`config.mk`:
```
export PLATFORM = ihp-sg13g2
export DESIGN_NAME = cam_frame_writer
export DESIGN_NICKNAME = d
export VERILOG_FILES = /design/src/rtl/cam_frame_writer.sv
export SDC_FILE = /design/constraint.sdc
export NUM_CORES = 1
export LEC_CHECK = 0
export BUFFER_PORTS_ARGS = -buffer_cell sg13g2_buf_2
export CORE_ASPECT_RATIO = 0.75
export CORE_MARGIN = 30
export CORE_UTILIZATION = 30
export CTS_CLUSTER_DIAMETER = 30
export DETAILED_ROUTE_END_ITERATION = 10
export GPL_TIMING_DRIVEN = 0
export PLACE_DENSITY = 0.49
export SLEW_MARGIN = 40
export SYNTH_ARGS = -nofsm -noshare
export SYNTH_HDL_FRONTEND = slang
export SYNTH_SLANG_ARGS = --single-unit
```
`constraint.sdc`:
```
create_clock -name clk -period 1.55 [get_ports clk]
set_input_delay 0.0775 -clock clk [delete_from_list [all_inputs] [get_ports clk]]
set_output_delay 0.0775 -clock clk [all_outputs]
set_load 0.1 [all_outputs]
```
`src/rtl/cam_frame_writer.sv`:
```
// Camera byte stream to RGB565 frame buffer writer (line*H_PIX + pixel layout).
// Optional macro CAM_DOWNSCALE_EN: 2:1 decimation of a 2*H_PIX x 2*V_LINES source.
module cam_frame_writer #(
  parameter int H_PIX   = 320,
  parameter int V_LINES = 240,
  parameter int ADDR_W  = 17
) (
  input  logic              clk,
  input  logic              reset_n,
  input  logic              vsync,
  input  logic              href,
  input  logic [7:0]        cam_data,
  output logic              we,
  output logic [ADDR_W-1:0] wAddr,
  output logic [15:0]       wData,
  output logic              frame_done
);

`ifdef CAM_DOWNSCALE_EN
  localparam int SRC_H = 2 * H_PIX;
  localparam int SRC_V = 2 * V_LINES;
`else
  localparam int SRC_H = H_PIX;
  localparam int SRC_V = V_LINES;
`endif
  localparam int PIX_W  = $clog2(SRC_H + 1);
  localparam int LINE_W = $clog2(SRC_V + 1);
  localparam int BASE_W = ADDR_W + 1;

  localparam logic [PIX_W-1:0]  PIX_MAX   = PIX_W'(SRC_H);
  localparam logic [LINE_W-1:0] LINE_MAX  = LINE_W'(SRC_V);
  localparam logic [BASE_W-1:0] BASE_STEP = BASE_W'(H_PIX);

  typedef enum logic [1:0] {
    WAIT_VSYNC,
    SYNC,
    CAPTURE
  } state_t;

  state_t state_q, state_d;

  logic [1:0] rst_sync_q;
  logic       rst_n_i;

  logic [PIX_W-1:0]  pix_q;
  logic [LINE_W-1:0] line_q;
  logic [BASE_W-1:0] base_q;
  logic              phase_q;
  logic              href_q;
  logic              wrote_q;
  logic [7:0]        hi_byte_p0;

  logic              vld_p1;
  logic [ADDR_W-1:0] addr_p1;
  logic [15:0]       data_p1;
  logic              done_p1;

  logic              in_capture;
  logic              byte_en;
  logic              pair_en;
  logic              href_fall;
  logic              keep;
  logic              base_inc;
  logic              wr_en;
  logic [ADDR_W-1:0] addr_calc;

  // Reset asserts asynchronously and releases on a clock edge.
  always_ff @(posedge clk or negedge reset_n) begin
    if (!reset_n) begin
      rst_sync_q <= 2'b00;
    end else begin
      rst_sync_q <= {rst_sync_q[0], 1'b1};
    end
  end

  assign rst_n_i = rst_sync_q[1];

  always_comb begin
    state_d = state_q;
    unique case (state_q)
      WAIT_VSYNC: if (vsync)  state_d = SYNC;
      SYNC:       if (!vsync) state_d = CAPTURE;
      CAPTURE:    if (vsync)  state_d = SYNC;
      default:                state_d = WAIT_VSYNC;
    endcase
  end

  always_comb begin
    in_capture = (state_q == CAPTURE) && !vsync;
    byte_en    = in_capture && href;
    pair_en    = byte_en && phase_q;
    href_fall  = in_capture && href_q && !href;
`ifdef CAM_DOWNSCALE_EN
    // Only even source pixels on even source lines survive; the base advances
    // once per pair of source lines.
    keep      = (pix_q < PIX_MAX) && (line_q < LINE_MAX) && !pix_q[0] && !line_q[0];
    addr_calc = base_q[ADDR_W-1:0] + ADDR_W'(pix_q >> 1);
    base_inc  = line_q[0] && (line_q < LINE_MAX);
`else
    keep      = (pix_q < PIX_MAX) && (line_q < LINE_MAX);
    addr_calc = base_q[ADDR_W-1:0] + ADDR_W'(pix_q);
    base_inc  = (line_q < LINE_MAX);
`endif
    wr_en = pair_en && keep;
  end

  // Stage p0: byte assembly and position counters; stage p1: write port register.
  always_ff @(posedge clk or negedge rst_n_i) begin
    if (!rst_n_i) begin
      state_q    <= WAIT_VSYNC;
      pix_q      <= '0;
      line_q     <= '0;
      base_q     <= '0;
      phase_q    <= 1'b0;
      href_q     <= 1'b0;
      wrote_q    <= 1'b0;
      hi_byte_p0 <= '0;
      vld_p1     <= 1'b0;
      addr_p1    <= '0;
      data_p1    <= '0;
      done_p1    <= 1'b0;
    end else begin
      state_q <= state_d;
      href_q  <= href;
      vld_p1  <= wr_en;
      done_p1 <= (state_q == CAPTURE) && vsync && wrote_q;
      if (wr_en) begin
        addr_p1 <= addr_calc;
        data_p1 <= {hi_byte_p0, cam_data};
      end
      if (state_q == SYNC) begin
        pix_q   <= '0;
        line_q  <= '0;
        base_q  <= '0;
        phase_q <= 1'b0;
        wrote_q <= 1'b0;
      end else if (byte_en) begin
        phase_q <= ~phase_q;
        if (!phase_q) begin
          hi_byte_p0 <= cam_data;
        end else if (pix_q < PIX_MAX) begin
          pix_q <= pix_q + PIX_W'(1);
        end
        if (wr_en) begin
          wrote_q <= 1'b1;
        end
      end else if (href_fall) begin
        // An odd trailing byte is dropped by clearing the phase here.
        pix_q   <= '0;
        phase_q <= 1'b0;
        if (pix_q != '0) begin
          if (line_q < LINE_MAX) begin
            line_q <= line_q + LINE_W'(1);
          end
          if (base_inc) begin
            base_q <= base_q + BASE_STEP;
          end
        end
      end
    end
  end

  assign we         = vld_p1;
  assign wAddr      = addr_p1;
  assign wData      = data_p1;
  assign frame_done = done_p1;

endmodule

```
==> impl_summary.md, run 1 <==
Critical path
On the worst path, the slowest cell contributes a delay of approximately 0.20 ns. The signal on the critical path passes through buf_8 > buf_2 > nor4_1 > and4_1 > buf_4 > buf_8 > buf_2 > nor2_2 > xnor2_1 > nor2_1. The slowest stage cell on the critical path is and4_1. Along the worst path, the maximum fanout reaches 8. The gate family responsible for the most delay along the worst path is buffers and inverters.

The worst setup path is launched from a register. Counting buffers and inverters, the worst setup path is 10 cells deep. The worst setup path is captured at a register. The classification of the worst setup path is reg2reg. The number of buffers and inverters on the critical path is 5. Data on the critical path arrives at its endpoint at 1.59 ns. Counting cells, the worst reg-to-reg path comes to 10. The endpoint required time on the critical path is about 1.7 ns.

Drt
For this block, wires on Metal2 add up to approximately 6400 um. Before antenna repair, the detailed router went through 4 iterations. The total wirelength of the detailed-routed design is 12100 um. Once detail routing completed, the nets flagged for antenna violations numbered 0. The overall via count from detail_route is 2508. Dividing the detail-routed wire length by the instance count gives about 28 um. After detailed routing, the Metal4 layer carries 76 um of wire. Summed over all nets, wire length on Metal3 after detailed routing comes to ~5600 um.

The post-detailed-route DRC marker count is 0. For this block, the initial DRC count from the detailed router was 82. After detailed routing, the number of vias per cell comes to between 5 and 6.

Clock tree
The CTS tree is done. The number of buffers created by CTS is 17. The sink count of the clock tree is 78. The count of H-tree levels built during CTS is 4. The clock root buffer is buf_8. After clock tree synthesis, the clock-pin slew on the worst setup and hold paths is ~0.03 ns. For the worst-skew pair, the clock arrives at the later sink with an insertion delay of 0.29 ns. The clock passes through at most 2 buffers.

Cells and area
The flip-flop and latch area is 3820 um^2. The net count of the finished layout is 430. The number of diodes is 0.

The number of inserted filler cells in the final layout is 1304. The multi-input combinational cells in the finished layout cover a total of 2370 um^2. Relative to the synthesized area, the layout overhead comes to 25.7%. The number of cells in the finished layout apart from fillers is 431. Cells with a size suffix above 1 make up a little over a fifth of the layout.

Synth
The net count after synthesis is 328. The total of flip-flops plus latches after synthesis is between 70 and 80. After synthesis, the cell types taking the most area are dfrbpq_1 58%, mux2_1 7.8%, xnor2_1 6.2%. The cell accounting for the most synthesized area is dfrbpq_1. The mapped netlist covers 6540 um^2. In this run, distinct cell masters in the synthesized netlist total 34.

After synthesis, the largest area contributor takes up 58.4% of total cell area. For this run, the number of Yosys warnings is 1. The average cell area after synthesis is a little over 20 um^2. The part of the Yosys area used for sequential elements is roughly 60%.

The cell count after synthesis came out at between 300 and 400.

Global routing
The initial antenna violation count came to 0. The first global-routing pass estimated 18600 um of wire. The sum of overflow across all layers after global routing is 0.

Global routing used ~3.8% of the available tracks across all layers. The Metal4 track utilization from global routing is 0%. Metal2 is the most crowded layer. The via count of the first global-routing pass is approximately 2700.

The Metal3 usage in global routing is 6.60%. The Metal2 capacity usage during global routing is under 10%. The largest net degree at the start of global routing is 17.

STA
The count of endpoints failing hold in the final timing report was 0. Dividing the final minimum period by the clock period gives just over 90%. The max-fanout violation count is 1. The number of setup violations in the final report is 0. The measured slew at the worst slew-check pin is 0.285 ns.

The clock arrives with 0.00634 ns of skew. The final setup slack of the worst path is 0.122 ns. Setup repair after global routing left no endpoint under its margin. Across all hold checks on the routed design, the worst slack comes to 0.192 ns. The total count of max-transition violations in the final report is 0. Based on the critical path, the design can be clocked at up to 700 MHz. The shortest period the worst path allows is 1.43 ns. In this run the tightest slew margin relative to its limit is 88.6%.

Pwr
Across the VDD grid, the largest voltage drop is 10800 uV. Cell internal power was estimated by the tool at 4600 uW. Net switching is 16.2% of the power.

The leakage power is 0.865 uW. The share of power burned in combinational logic is approximately 5%. The clock power share is 42.3%. Dividing total power by cell area gives a power density of 668 nW/um^2.

The portion of total power attributed to sequential cells is between 50% and 60%. The switching power is 892 uW. Total power for the finished layout comes to 5490 uW.

Min path
Along the worst hold path, the cell count comes to 0. The type of the most critical hold path is reg2reg.

Placement
The HPWL after detailed placement is 9150 um. The routability congestion estimate is approximately 0.49. The number of placed instances, taps included, is 386. The number of buffer cells added on primary ports is 46. The pre-CTS setup slack is -0.271 ns.

Die
The floorplan step defined a die boundary enclosing 43300 um^2. The design received a total of 0 well taps at floorplan. The floorplan has 33 rows. The area of the core region is around 21000 um^2.

During I/O placement, the number of pins put on the boundary was 47. From left edge to right edge, the die measures 231 um. The floorplan step set the die height to 188 um. For this configuration, the core starts out at a cell density of 30.9%.

Status
The checks that failed: max-fanout violations. The flow ran to the end, but the final reports show violations.

Flow run
Max-cap violations in this run came to 0.
state kept, by name, indices dropped and copies added (netlist names):
signal / cells
wrote_q: 1
frame_done: 1
phase_q: 1
wAddr: 17
base_q: 11
rst_sync_q: 2
state_q: 2
hi_byte_p0: 8
pix_q: 9
href_q: 1
line_q: 8
we: 1
wData: 16
area by class of cell:
| type | instances | share of cell area (%) |
|---|---|---|
| repair buffers | 83 | 10.0 |
| plain buffers | 15 | 3.09 |
| clock buffers | 30 | 10.3 |
| clock inverters | 2 | 0.132 |
| inverters | 17 | 1.13 |
| tie cells | 1 | 0.0883 |
| multi-input cells | 205 | 28.8 |
| flip-flops and latches | 78 | 46.5 |
cell usage after synthesis:
library cell   n
or4_1          1
a21oi_1        8
nor4_2         4
a21o_1         3
dfrbpq_1      78
and3_1         2
xnor2_1       28
nand3_1       10
nor2b_2        1
nand4_1        7
nand2_2        1
nor2b_1        2
nor2_2         2
nor3_2         1
and2_1         4
nand2_1       21
a221oi_1       1
buf_2          1
mux2_1        28
tiehi          1
and4_1         3
or2_1          1
xor2_1         6
nor4_1         4
o21ai_1       19
nor2_1        27
a21oi_2        1
buf_4          4
or3_1          2
inv_1         17
nand3b_1       3
nor3_1        15
buf_8          7
buf_1          3
power groups by stage:
stage,Combinational (uW),Sequential (uW),Clock [uW]
after global routing,293,2900,2440
after detailed placement,259,2920,0
after CTS,276,2890,2360
final,272,2890,2320
after global placement,223,2940,0
after floorplan,76.7,3020,0
cell families (layout without fill, tap and decap cells):
| family | after synthesis | after routing | synth area share [%] |
|---|---|---|---|
| xor gates and xnor gates | 34 | 34 | 7.54 |
| buffers and inverters | 32 | 147 | 5.30 |
| DFF | 78 | 78 | 58.4 |
| other | 1 | 1 | 0.111 |
| and+or+nand+nor | 111 | 111 | 16.1 |
| AOI/OAI and AO/OA | 32 | 32 | 4.77 |
| muxes | 28 | 28 | 7.76 |
stage by stage:
stage,instance area (um^2),TNS [ns],util [%]
after CTS,8190,0,38.6
after detailed placement,7140,-2.80,33.7
final,8220,0,38.8
after global routing,8220,0,38.8
after floorplan,6540,0,-
after global placement,6960,0,32.8
what timing repair did:
action	in CTS	in global routing
endpoints found under the setup margin	21	19
setup buffers	1	1
endpoints found under the hold margin	22	0
hold buffers	11	0
gates resized for setup	5	5
pin swaps	2	2
metal layers:
metal / share of wire, % / vias to the layer above
Metal1: - / 1366
Metal2: 53 / 1125
Metal3: 47 / 17
Metal4: 0.63 / 0
Metal5: 0 / -
layout by cell type (no fill, tap or decap), types with 6 or more instances in the layout:
master	instances
nand2_1	21
a21oi_1	8
nand3_1	10
buf_1	36
o21ai_1	19
buf_2	50
buf_16	16
nor3_1	15
xor2_1	6
mux2_1	28
buf_4	6
dfrbpq_1	77
nand4_1	7
nor2_1	27
inv_1	19
dlygate4sd3_1	11
xnor2_1	28
buf_8	9
path summary, 6_finish.rpt:
check	to	slack, ns	start
hold / removal	rst_sync_q[1]	0.19	rst_sync_q[0]
max in group asynchronous	frame_done	0.45	rst_sync_q[1]
setup reg to reg	base_q[6]	0.12	pix_q[6]
min in group asynchronous	rst_sync_q[1]	0.32	reset_n
setup / recovery	base_q[6]	0.12	pix_q[6]
hold reg to reg	rst_sync_q[1]	0.19	rst_sync_q[0]
(Power assumes the default switching activity.)
==> run 2: changes to the inputs <==
- PLACE_DENSITY: 0.49 -> 0.5
==> run 2 against run 1 <==
Effect of this change:
- the flow still finishes with violations (max-fanout violations)
- maximum frequency shrank 2.5%
- sequential power barely moved
- design area is 1.1% higher
- sequential share of layout area down 0.49 points
- utilization increased by 0.41 points
- worst setup slack lost 0.036 ns
- critical path depth unchanged
- first-iteration DRC count increased by 1.2%
- largest power group unchanged
- clock-buffer cell count unchanged
==> impl_summary.md, run 2 (synthesized netlist as in run 1, its figures left out) <==
Min path
The endpoint with the worst hold slack is rst_sync_q[1] (unchanged). The number of instances on the worst hold path was 0 (unchanged). The startpoint of the most critical hold path is rst_sync_q[0] (unchanged).

The type of the most critical hold path is reg2reg (unchanged).

Critical path
The logic depth of the worst register-to-register path is 10 (unchanged). The longest individual stage delay on the worst path is 0.18 ns (was 0.20 ns). Counting stages on the worst path, the most repeated cell is buf_1. The start of the worst register-to-register path is pix_q[6] (unchanged).

The slowest stage cell on the critical path is dfrbpq_1 (was and4_1). The worst-case register-to-register setup slack is 0.09 ns (was 0.12 ns). The critical register-to-register path endpoint is wData[14] (was base_q[6]). The gate family responsible for the most delay along the worst path is buffers and inverters (unchanged). Cells traversed along the worst timing path: buf_8 > buf_8 > o21ai_1 > buf_1 > and4_1 > nand2_2 > buf_1 > buf_2 > buf_1 > mux2_1 (was buf_8 > buf_2 > nor4_1 > and4_1 > buf_4 > buf_8 > buf_2 > nor2_2 > xnor2_1 > nor2_1). The endpoint required time on the critical path is 1.73 ns (was 1.71 ns).

The critical path data arrival time came to 1.65 ns (was 1.59 ns). The count of buffering cells on the critical path with inverters included is 6 (was 5). The type of origin of the critical path is a register (unchanged). The maximum fanout encountered on the critical timing path came to 8 (unchanged). The classification of the worst setup path is reg2reg (unchanged).

The nature of the critical path endpoint is a register (unchanged).

Drt
The post-detailed-route DRC marker count is 0 (unchanged). The average detailed-routed wire length per instance is 28.4 um (was 28.0 um). The DRC marker count from the first detailed-route iteration is 83 (was 82). The remaining antenna violation count after routing is 0 (unchanged). The overall via count from detail_route is 2559 (was 2508). The number of detailed-route iterations in the first pass came to 4 (unchanged). The total wirelength of the detailed-routed design is 12500 um (was 12100 um). The mean number of vias per cell came to 5.82 (about the same).

Global routing
The sum of overflow across all layers after global routing is 0 (unchanged). The total track usage is 3.98% (was 3.81%). The largest net degree at the start of global routing is 17 (unchanged). The wire length of the first global-routing pass is 19500 um (was 18600 um).

The via count of the first global-routing pass is 2857 (was 2741). The initial antenna violation count was 0 (unchanged).

Placement
The routability congestion estimate is 0.494 (was 0.495). The half-perimeter wire length of the detailed placement result was 9240 um (was 9150 um). The number of buffer cells added on primary ports is 46 (unchanged). The area after detailed placement was 7140 um^2 (unchanged).

The instance count after placement with tap cells included is 386 (unchanged).

Cells and area
Commonest non-fill, non-tap cells in the layout: 77 x dfrbpq_1, 50 x buf_2, 44 x buf_1, 28 x mux2_1, 28 x xnor2_1 (was 77 x dfrbpq_1, 50 x buf_2, 36 x buf_1, 28 x mux2_1, 28 x xnor2_1). The flip-flop count of the largest register after layout is 17 (unchanged). The leading cell type in the layout, fill and taps excluded is dfrbpq_1 (unchanged). The area of all placed cells without fillers is 8310 um^2 (was 8220 um^2).

The synthesis-to-finish area growth is 27.0% (was 25.7%). The number of diodes came to 0 (unchanged). The number of cells in the finished layout apart from fillers is 440 (was 431). The fraction of final layout cells sized beyond drive strength 1 is 21.4% (was 21.3%). The number of nets in the layout is 439 (was 430). The utilization after layout is 39.2% (was 38.8%). The number of inserted filler cells in the final layout is 1291 (was 1304).

Pwr
The power density relative to cell area is 662 nW/um^2 (was 668 nW/um^2). The leakage power was 0.863 uW (was 0.865 uW). The worst-case vdd ir drop is 7080 uV (was 10800 uV).

Die
The number of tap instances is 0 (unchanged). The total number of placement rows is 33 (unchanged). The horizontal die dimension is 231 um (unchanged). The area of the core region was 21200 um^2 (unchanged). The starting utilization of the core area came to 30.9% (unchanged).

The number of primary I/O pins is 47 (unchanged). The total die area is 43300 um^2 (unchanged). The vertical extent of the die is 188 um (unchanged).

STA
The count of endpoints failing hold in the final timing report is 0 (unchanged). The max-fanout violation count is 1 (unchanged). The shortest period the worst path allows is 1.46 ns (was 1.43 ns). The total negative slack for setup checks is 0 ns (unchanged). The worst hold margin is 0.192 ns (about the same). The total count of max-transition violations in the final report was 0 (unchanged). The max-slew headroom at the worst pin was 87.3% (was 88.6%).

The maximum frequency from static timing analysis is 683 MHz (was 700 MHz). The number of setup violations in the final report is 0 (unchanged). The measured slew at the worst slew-check pin was 0.319 ns (was 0.285 ns). The ratio of final minimum period to clock period is 94.4% (was 92.1%).

The maximum clock skew at final layout is 0.00382 ns (was 0.00634 ns).

Clock tree
The sink count of the clock tree was 78 (unchanged). The clock latency on the worst-skew pair was 0.30 ns (was 0.29 ns). The count of H-tree levels built during CTS is 4 (unchanged). The clock root buffer is buf_8 (unchanged). The CTS tree is done (unchanged).

The number of buffers created by CTS was 17 (unchanged). The clock transition at the register clock pins on the worst setup and hold paths after CTS is 0.03 ns (about the same). The buffer levels on the longest clock path is 2 (unchanged).

Flow run
The number of maximum-capacitance constraint violations came to 0 (unchanged).

Status
Failing checks: max-fanout violations (unchanged). Result of the run: finished with violations (unchanged).
-- run 2: cell types whose count changed in the layout (fill, tap and decap cells not counted), sizes merged --
cell,before,now
buf,117,126
-- run 2: what timing repair did --
action	CTS	global route
setup buffers	12	2
hold endpoints to repair	22	0
resized for setup	6	8
hold buffers	11	0
pin swaps	2	3
setup endpoints to repair	24	20
-- run 2: report_power, final --
group | switching (uW) | internal (uW)
logic | 176 | 97.7
clock network | 690 | 1640
registers | 34.4 | 2860
-- run 2: through the flow --
| step | power (uW) | setup WS [ns] |
|---|---|---|
| 2_1_floorplan | 3100 | 0.501 |
| 3_3_place_gp | 3170 | 0.207 |
| 3_5_place_dp | 3180 | -0.281 |
| 4_1_cts | 5540 | 0.00231 |
| 5_1_grt | 5650 | -0.0161 |
| 6_report | 5500 | 0.0861 |
-- run 2: worst max path at each step --
stage	slack (ns)	to	cells past startpoint	startpoint
6_report	0.09	wData[14]	10	pix_q[6]
5_1_grt	-0.02	wData[14]	10	pix_q[6]
4_1_cts	0.002	pix_q[1]	18	pix_q[6]
3_5_place_dp	-0.28	wAddr[14]	10	pix_q[6]
3_3_place_gp	0.21	wAddr[14]	0	rst_sync_q[1]
2_1_floorplan	0.50	base_q[11]	8	pix_q[6]
-- run 2: area by class of cell --
cell class / instances / area [um^2] / share of cell area, %
tie cells: 1 / 7.26 / 0.0874
inverters: 17 / 92.5 / 1.11
repair buffers: 92 / 904 / 10.9
multi-input cells: 205 / 2370 / 28.6
clock inverters: 2 / 10.9 / 0.131
flip-flops and latches: 78 / 3820 / 46.0
plain buffers: 15 / 254 / 3.06
clock buffers: 30 / 844 / 10.2
-- run 2: metal layers --
layer	global-route usage, %	up-vias	routed length (um)
Metal2	9.60	1181	6790
Metal3	6.65	4	5700
Metal5	0	-	0
Metal1	-	1374	-
Metal4	0	0	20
==> run 3: changes to the inputs <==
- RECOVER_POWER: unset -> 50
==> run 3 against run 2 <==
Effect of this change:
- the flow still finishes with violations (max-fanout violations)
- sequential share of layout area grew 0.37 points
- register-to-register slack is essentially flat
- critical path depth is the same
- hold slack is essentially flat
- non-clock buffer count is the same
- worst setup slack lost 0.0057 ns
- combinational power shrank 3%
- die area is the same
- total power shrank 0.19%
- routed wire length shrank 0.49%
- critical endpoint unchanged
- largest power group unchanged
==> impl_summary.md, run 3 (synthesized netlist as in run 1, its figures left out) <==
STA
The total count of max-transition violations in the final report is 0 (unchanged). The number of setup violations in the final report was 0 (unchanged). The max-slew headroom at the worst pin is 82.1% (was 87.3%). The maximum clock skew at final layout was 0.00404 ns (was 0.00382 ns). The shortest period the worst path allows was 1.47 ns (was 1.46 ns). The measured slew at the worst slew-check pin was 0.449 ns (was 0.319 ns). The ratio of final minimum period to clock period is 94.8% (was 94.4%).

The count of endpoints failing hold in the final timing report was 0 (unchanged). The final setup slack of the worst path is 0.0804 ns (was 0.0861 ns). The max-fanout violation count is 1 (unchanged).

The maximum frequency from static timing analysis is 680 MHz (was 683 MHz). The total negative slack for setup checks is 0 ns (unchanged).

Critical path
The worst-case register-to-register setup slack is 0.08 ns (was 0.09 ns). The longest individual stage delay on the worst path came to 0.18 ns (about the same). Cells traversed along the worst timing path: buf_8 > buf_8 > o21ai_1 > buf_1 > and4_1 > nand2_2 > buf_1 > buf_2 > buf_1 > mux2_1 (unchanged). The slowest stage cell on the critical path is dfrbpq_1 (unchanged).

The number of gates on the worst path with buffers counted is 10 (unchanged). The start of the worst register-to-register path is pix_q[6] (unchanged). The critical path data arrival time came to 1.65 ns (about the same). The endpoint required time on the critical path is 1.73 ns (about the same).

The logic depth of the worst register-to-register path is 10 (unchanged). The origin of the worst setup path is pix_q[6] (unchanged). The count of buffering cells on the critical path with inverters included is 6 (unchanged). The critical register-to-register path endpoint was wData[14] (unchanged).

The classification of the worst setup path was reg2reg (unchanged). The nature of the critical path endpoint is a register (unchanged). The cell seen most often among critical-path stages is buf_1 (unchanged). The maximum fanout encountered on the critical timing path is 8 (unchanged). The type of origin of the critical path is a register (unchanged). The gate family responsible for the most delay along the worst path is buffers and inverters (unchanged). The last element of the critical path was wData[14] (unchanged).

Placement
The instance count after placement with tap cells included was 386 (unchanged). The half-perimeter wire length of the detailed placement result is 9240 um (unchanged). The pre-CTS setup slack is -0.281 ns (unchanged). The area after detailed placement is 7140 um^2 (unchanged). The number of buffer cells added on primary ports was 46 (unchanged).

The routability congestion estimate is 0.494 (unchanged).

Die
The horizontal die dimension was 231 um (unchanged). The total die area came to 43300 um^2 (unchanged). The number of tap instances is 0 (unchanged).

The vertical extent of the die is 188 um (unchanged). The number of primary I/O pins is 47 (unchanged). The starting utilization of the core area came to 30.9% (unchanged). The area of the core region is 21200 um^2 (unchanged). The total number of placement rows was 33 (unchanged).

Cells and area
The flip-flop count of the largest register after layout came to 17 (unchanged). Commonest non-fill, non-tap cells in the layout: 81 x buf_1, 77 x dfrbpq_1, 28 x mux2_1, 28 x xnor2_1, 27 x nor2_1 (was 77 x dfrbpq_1, 50 x buf_2, 44 x buf_1, 28 x mux2_1, 28 x xnor2_1). The leading cell type in the layout, fill and taps excluded is buf_1 (was dfrbpq_1). The fraction of final layout cells sized beyond drive strength 1 was 13.0% (was 21.4%). The number of nets in the layout is 439 (unchanged).

The number of cells in the finished layout apart from fillers came to 440 (unchanged). The synthesis-to-finish area growth is 26.0% (was 27.0%). The number of diodes came to 0 (unchanged).

The area of all placed cells without fillers was 8240 um^2 (was 8310 um^2).

Status
Result of the run: finished with violations (unchanged). Failing checks: max-fanout violations (unchanged).

Pwr
The total power draw is 5490 uW (was 5500 uW). The power density relative to cell area is 666 nW/um^2 (was 662 nW/um^2). The leakage power came to 0.861 uW (was 0.863 uW). The worst-case vdd ir drop came to 6490 uV (was 7080 uV).

Clock tree
The buffer levels on the longest clock path was 2 (unchanged). The clock latency on the worst-skew pair is 0.30 ns (about the same). The CTS tree is done (unchanged). The sink count of the clock tree came to 78 (unchanged). The clock root buffer is buf_8 (unchanged). The count of H-tree levels built during CTS was 4 (unchanged).

The number of buffers created by CTS came to 17 (unchanged). The clock transition at the register clock pins on the worst setup and hold paths after CTS is 0.03 ns (about the same).

Drt
The number of detailed-route iterations in the first pass is 4 (unchanged). The total wirelength of the detailed-routed design is 12500 um (about the same). The average detailed-routed wire length per instance is 28.3 um (was 28.4 um). The post-detailed-route DRC marker count is 0 (unchanged). The DRC marker count from the first detailed-route iteration is 85 (was 83). The mean number of vias per cell came to 5.84 (was 5.82). The remaining antenna violation count after routing is 0 (unchanged). The overall via count from detail_route was 2568 (was 2559).

Global routing
The largest net degree at the start of global routing was 17 (unchanged). The sum of overflow across all layers after global routing is 0 (unchanged). The initial antenna violation count is 0 (unchanged).

The wire length of the first global-routing pass is 19500 um (unchanged). The via count of the first global-routing pass is 2857 (unchanged). The total track usage is 3.98% (unchanged).

Flow run
The number of maximum-capacitance constraint violations is 0 (unchanged).

Min path
The type of the most critical hold path is reg2reg (unchanged).
run 3: cell count changes in the layout (fill, tap and decap cells not counted):
cell,before,now
buf_1,44,81
buf_2,50,13
run 3: worst min path at each step:
stage | from | end | slack, ns | cells past startpoint
after global routing | rst_sync_q[0] | rst_sync_q[1] | 0.20 | 0
after detailed placement | rst_sync_q[0] | rst_sync_q[1] | 0.18 | 0
final | rst_sync_q[0] | rst_sync_q[1] | 0.19 | 0
after CTS | rst_sync_q[0] | rst_sync_q[1] | 0.19 | 0
after floorplan | href | href_q | 0.11 | 0
after global placement | rst_sync_q[0] | rst_sync_q[1] | 0.19 | 0
run 3: area by class of cell:
| type | count | area (um^2) |
|---|---|---|
| plain buffers | 15 | 254 |
| inverters | 17 | 92.5 |
| repair buffers | 92 | 836 |
| tie cells | 1 | 7.26 |
| fillers | 1310 | 13000 |
| multi-input cells | 205 | 2370 |
| clock buffers | 30 | 844 |
| flip-flops and latches | 78 | 3820 |
| clock inverters | 2 | 10.9 |
run 3: metal layers:
layer / routed length (um) / vias up / GRT usage [%]
Metal2: 6710 / 1189 / 9.60
Metal1: - / 1373 / -
Metal3: 5690 / 6 / 6.65
Metal4: 53 / 0 / 0
Metal5: 0 / - / 0
run 3: what timing repair did:
action,in CTS,in global routing
resized for setup,6,8
hold buffers,11,0
hold endpoints to repair,22,0
pin swaps,2,3
setup buffers,12,2
setup endpoints to repair,24,20
run 3: per-stage QoR:
step           hold WS, ns  util [%]
2_1_floorplan        0.110         -
3_3_place_gp         0.187      32.8
6_report             0.192      38.9
5_1_grt              0.196      38.9
3_5_place_dp         0.184      33.7
4_1_cts              0.192      39.0
run 3: report_power, final:
part / internal [uW] / switching (uW) / total, uW
clock: 1640 / 687 / 2330
combinational: 90.9 / 176 / 267
sequential: 2860 / 34.0 / 2890
